`src/rtl/clock_catchup_multi.sv`:
```
// clock_catchup_multi: multi-channel clock-enable generator with delay/catch-up.
//
// Each channel divides the reference tick (ce_in_i) by a runtime ratio. While a
// channel's delay_i bit is high its ce_o bit is forced low. Every natural tick
// missed during that time is added to a debt counter. Once delay_i drops, the
// debt is repaid by asserting ce_o on off-phase reference ticks.
//
// Optional feature: define CCCU_LOCKSTEP_EN to make all channels share a single
// divider, ratio register, debt counter and overflow flag. In that mode the
// effective delay is the OR of all delay_i bits, the ratio comes from channel 0,
// and every output bit is a replica of that shared channel.
//
// Ports:
//   clk_i            reference clock
//   rst_i            synchronous, active-high reset
//   ce_in_i          reference tick qualifier; no state changes when low
//   delay_i          per-channel stall request; ce_o goes low in the same cycle
//   ratio_i          per-channel divide ratio minus 1, DivWidth bits per channel
//   clear_overflow_i clears all sticky overflow bits (a same-cycle set wins)
//   ce_o             per-channel core clock enable (combinational)
//   catching_up_o    per-channel flag, high while the debt counter is non-zero
//   overflow_o       per-channel sticky flag: debt saturated while delayed
module clock_catchup_multi #(
  parameter int unsigned Channels     = 2,
  parameter int unsigned DivWidth     = 4,
  parameter int unsigned CatchUpWidth = 16
) (
  input  logic                         clk_i,
  input  logic                         rst_i,
  input  logic                         ce_in_i,
  input  logic [Channels-1:0]          delay_i,
  input  logic [Channels*DivWidth-1:0] ratio_i,
  input  logic                         clear_overflow_i,
  output logic [Channels-1:0]          ce_o,
  output logic [Channels-1:0]          catching_up_o,
  output logic [Channels-1:0]          overflow_o
);

`ifdef CCCU_LOCKSTEP_EN
  localparam int unsigned Units = 1;
`else
  localparam int unsigned Units = Channels;
`endif

  // Per-unit view of the inputs; a unit is one divider/debt engine.
  logic [Units-1:0]          unit_delay;
  logic [Units*DivWidth-1:0] unit_ratio;
  logic [Units-1:0]          unit_ce;
  logic [Units-1:0]          unit_cu;
  logic [Units-1:0]          unit_ov;

`ifdef CCCU_LOCKSTEP_EN
  assign unit_delay = |delay_i;
  assign unit_ratio = ratio_i[DivWidth-1:0];
`else
  assign unit_delay = delay_i;
  assign unit_ratio = ratio_i;
`endif

  for (genvar u = 0; u < Units; u++) begin : g_unit
    logic [DivWidth-1:0]     div_q, div_d;
    logic [DivWidth-1:0]     ratio_q, ratio_d;
    logic [CatchUpWidth-1:0] debt_q, debt_d;
    logic                    ovf_q, ovf_d;
    logic                    natural_tick;
    logic                    debt_nonzero;
    logic                    ovf_set;

    assign natural_tick = (div_q == '0);
    assign debt_nonzero = (debt_q != '0);

    always_comb begin
      div_d   = div_q;
      ratio_d = ratio_q;
      debt_d  = debt_q;
      ovf_d   = ovf_q;
      ovf_set = 1'b0;
      if (ce_in_i) begin
        // The divider keeps running during a stall so natural ticks stay in phase.
        if (div_q == ratio_q) begin
          div_d   = '0;
          // New ratio only takes effect at a period boundary.
          ratio_d = unit_ratio[u*DivWidth +: DivWidth];
        end else begin
          div_d = div_q + DivWidth'(1);
        end

        if (unit_delay[u]) begin
          if (natural_tick) begin
            if (debt_q == '1) begin
              ovf_set = 1'b1;
            end else begin
              debt_d = debt_q + CatchUpWidth'(1);
            end
          end
        end else if (!natural_tick && debt_nonzero) begin
          // Off-phase tick spent repaying one unit of debt.
          debt_d = debt_q - CatchUpWidth'(1);
        end

        ovf_d = ovf_set | (ovf_q & ~clear_overflow_i);
      end
    end

    always_ff @(posedge clk_i) begin
      if (rst_i) begin
        div_q   <= '0;
        ratio_q <= unit_ratio[u*DivWidth +: DivWidth];
        debt_q  <= '0;
        ovf_q   <= 1'b0;
      end else begin
        div_q   <= div_d;
        ratio_q <= ratio_d;
        debt_q  <= debt_d;
        ovf_q   <= ovf_d;
      end
    end

    assign unit_ce[u] = ce_in_i & ~rst_i & ~unit_delay[u] & (natural_tick | debt_nonzero);
    assign unit_cu[u] = debt_nonzero;
    assign unit_ov[u] = ovf_q;
  end

`ifdef CCCU_LOCKSTEP_EN
  assign ce_o          = {Channels{unit_ce[0]}};
  assign catching_up_o = {Channels{unit_cu[0]}};
  assign overflow_o    = {Channels{unit_ov[0]}};
`else
  assign ce_o          = unit_ce;
  assign catching_up_o = unit_cu;
  assign overflow_o    = unit_ov;
`endif

endmodule

```
`config.mk`:
```
export PLATFORM = ihp-sg13g2
export DESIGN_NAME = clock_catchup_multi
export DESIGN_NICKNAME = d
export VERILOG_FILES = /design/src/rtl/clock_catchup_multi.sv
export SDC_FILE = /design/constraint.sdc
export NUM_CORES = 1
export LEC_CHECK = 0
export ABC_AREA = 1
export BUFFER_PORTS_ARGS = -buffer_cell sg13g2_buf_2
export CAP_MARGIN = 20
export CORE_ASPECT_RATIO = 1.1
export CORE_MARGIN = 22
export CORE_UTILIZATION = 45
export DETAILED_ROUTE_END_ITERATION = 16
export SYNTH_ARGS = -nofsm -noshare
export SYNTH_HDL_FRONTEND = slang
export SYNTH_SLANG_ARGS = --single-unit
```
`constraint.sdc`:
```
create_clock -name clk_i -period 2.75 [get_ports clk_i]
set_clock_uncertainty 0.1 [all_clocks]
set_input_delay 0.6875 -clock clk_i [delete_from_list [all_inputs] [get_ports clk_i]]
set_output_delay 0.6875 -clock clk_i [all_outputs]
set_load 0.02 [all_outputs]
```
==> results_dict.tcl <==
set metrics [dict create \
    status "complete, no violations" \
    clk_pin_slew_ns 0.05 \
    die_area_um2 26510 \
    path_class "input port to primary output" \
    syn_to_final_growth_pct 7.745 \
    numPortBuffers 19 \
    p_seq_share_pct 62.6 \
    yosysTopAreaCell "dfrbpq_1" \
    fin_total_pwr_mw 1.801 \
    combPwrFrac_pct 21.1 \
    max_freq_mhz 454.1 \
    routedWlPerCell_um 19.38 \
    drtIter0Drc 92 \
    switchingPower_mw 0.4388 \
    min_path_type "flop to flop" \
    clk_latency_ns 0.23 \
    ctsResizeCount 0 \
    num-fill-cells 824 \
    remaining_drc_errors 0 \
    startpoint "delay_i[0]" \
    min_path_cells 2 \
    cap_violations 0 \
    syn_inst 446 \
    antenna_cells 0 \
    grt_max_degree 9 \
    grt_first_pass_wirelength_um 17290 \
    clkPwrFrac_pct 16.2 \
    max_slew_margin_pct 80.64 \
    timing.final.crit_period_ns 2.202 \
    antenna_found_initial 0 \
    tapCellCount 0 \
    nNetsFinal 532 \
    start_util_pct 46.53 \
    r2r_cells 10 \
    gp_congestion 0.4856 \
    crit_arrival_ns 1.41 \
    slew_viol_final 0 \
    synth.most_common_cell "dfrbpq_1" \
    swShare_pct 24.36 \
    die_x_um 157.3 \
    track_usage_pct 5.547 \
    hold_buffers 0 \
    first_pass_iters 4 \
    synth_top_area_share_pct 38.58 \
    cts_root_buf "buf_4" \
    ys_seq_elements 50 \
    drt_wl_total_um 10120 \
    synth_area_leaders "dfrbpq_1 39%, xnor2_1 6.9%, o21ai_1 6.0%, a21oi_1 5.0%, nand2_1 4.5%" \
    r2r_start "g_unit[1].debt_q[4]$_SDFFE_PP0P_" \
    viasPerCell 5.577 \
    die_h_um 168.6 \
    setup_viol_count_final 0 \
    ant_nets 0 \
    grt-ovfl-total 0 \
    period_share_pct 80.08 \
    cts_tree "done" \
    clock-sinks 50 \
    power.internal_mw 1.362 \
    synth_commonest_cells "50 x dfrbpq_1, 42 x o21ai_1, 40 x inv_1" \
    fin_tns_setup_ns 0 \
    synth.distinct_cells 33 \
    drv_fanout 0 \
    numCtsBuffers 9 \
    r2r_slack_ns 1.07 \
    num_io_pins 20 \
    crit_path_end "ce_o[0]" \
    synthFlopType "dfrbpq_1" \
    syn_avg_cell_area_um2 14.23 \
    rows 32 \
    worst_pin_slew_ns 0.4855 \
    h-tree-depth 3 \
    grt_pass1_vias 2995 \
    dp_hpwl_um 7947 \
    grt_setup_unrepaired "no" \
    wl_metal2_um 5792 \
    crit_path_end_kind "primary output" \
    r2r-end "g_unit[1].debt_q[4]$_SDFFE_PP0P_" \
    layout-drive-gt1-share_pct 11.69 \
    required_ns 1.96 \
    route.metal3.wl_um 4124 \
    leakage_nw 448.4 \
    cts_setup_buffers 0 \
    worstPathMaxFanout 8 \
    ir_drop_mv 2.313 \
    core_um2 13640 \
    netlist_area_um2 6349 \
    yosysWarnings 1 \
    route.vias.total 2911 \
    cts_max_path_buffers 2 \
    power_density_nw_per_um2 263.3 \
    yosysSeqAreaShare_pct 38.58 \
    wl_metal4_um 197 \
    start_kind "input port" \
    hold_viol 0 \
]
-- worst max-delay path: stages --
cell and delay, ns:
buf_2 0.08, buf_1 0.20, nor4_1 0.28, buf_2 0.17
-- power by group through the flow --
stage	logic [mW]	registers (mW)	clock network [mW]
3_5_place_dp	0.376	1.14	0
6_report	0.381	1.13	0.293
3_3_place_gp	0.370	1.14	0
5_1_grt	0.428	1.14	0.337
2_1_floorplan	0.336	1.12	0
4_1_cts	0.379	1.13	0.312
-- cell type report --
type                       count  area (um^2)  share of cell area [%]
multi-input combinational    324         3279                   47.93
timing repair buffer          41        332.0                   4.854
clock buffer                   9        130.6                   1.910
sequential                    50         2449                   35.81
clock inverter                 6        32.66                  0.4775
tie                           50        362.9                   5.305
inverter                      42        254.0                   3.714
-- cells in the final DEF (no fill, tap or decap), types with 3 or more instances in the layout --
cell,count
buf_4,9
o21ai_1,42
mux2_1,8
inv_1,46
nor2b_1,7
nor2_2,6
nor4_1,13
nand2_2,16
nand4_1,12
nand2_1,39
dfrbpq_1,50
buf_2,19
nor2b_2,3
a21oi_1,35
xnor2_1,30
a21oi_2,3
and2_1,4
xor2_1,17
buf_1,22
nand2b_1,10
tiehi,50
nor2_1,36
nor3_1,14
nand3_1,20
-- flip-flops by register name (all words and copies together), names as in the netlist --
register	cells
g_unit.debt_q	32
g_unit.div_q	8
g_unit.ratio_q	8
g_unit.ovf_q	2
-- metal layers --
metal	part of all wire [%]	track usage, %	up-vias
Metal1	-	-	1610
Metal2	57	14.33	1253
Metal3	41	8.495	48
Metal4	1.9	0	0
Metal5	0	0	-
-- how the worst min path moves through the flow --
stage | startpoint | endpoint | slack, ns
2_1_floorplan | g_unit[0].ovf_q$_SDFFE_PP0P_ | g_unit[0].ovf_q$_SDFFE_PP0P_ | 0.18
3_3_place_gp | g_unit[0].ovf_q$_SDFFE_PP0P_ | g_unit[0].ovf_q$_SDFFE_PP0P_ | 0.20
3_5_place_dp | g_unit[0].ovf_q$_SDFFE_PP0P_ | g_unit[0].ovf_q$_SDFFE_PP0P_ | 0.20
4_1_cts | g_unit[0].ovf_q$_SDFFE_PP0P_ | g_unit[0].ovf_q$_SDFFE_PP0P_ | 0.22
5_1_grt | g_unit[0].ovf_q$_SDFFE_PP0P_ | g_unit[0].ovf_q$_SDFFE_PP0P_ | 0.23
6_report | g_unit[0].ovf_q$_SDFFE_PP0P_ | g_unit[0].ovf_q$_SDFFE_PP0P_ | 0.21
-- logic make-up (layout without fill, tap and decap cells) --
kind of cell,after synthesis,count (layout),share of synthesized area [%]
AOI/OAI and AO/OA,84,84,12.43
buffers and inverters,71,98,9.660
DFF,50,50,38.58
other,1,50,0.1143
xor gates and xnor gates,47,47,10.75
and+or+nand+nor,185,185,26.18
muxes,8,8,2.286
-- through the flow --
stage               cells  util (%)  setup slack (ns)  area (um^2)  hold slack (ns)
floorplan             495         -            0.6843         6704           0.1813
global placement      507     48.94            0.5256         6677           0.1970
detailed placement    507     48.94            0.4673         6677           0.1992
CTS                   522     50.13            0.5322         6840           0.2152
global route          522     50.13            0.4591         6840           0.2349
finish                522     50.13            0.5479         6840           0.2110
No activity file was read; power rests on OpenSTA's default activity.
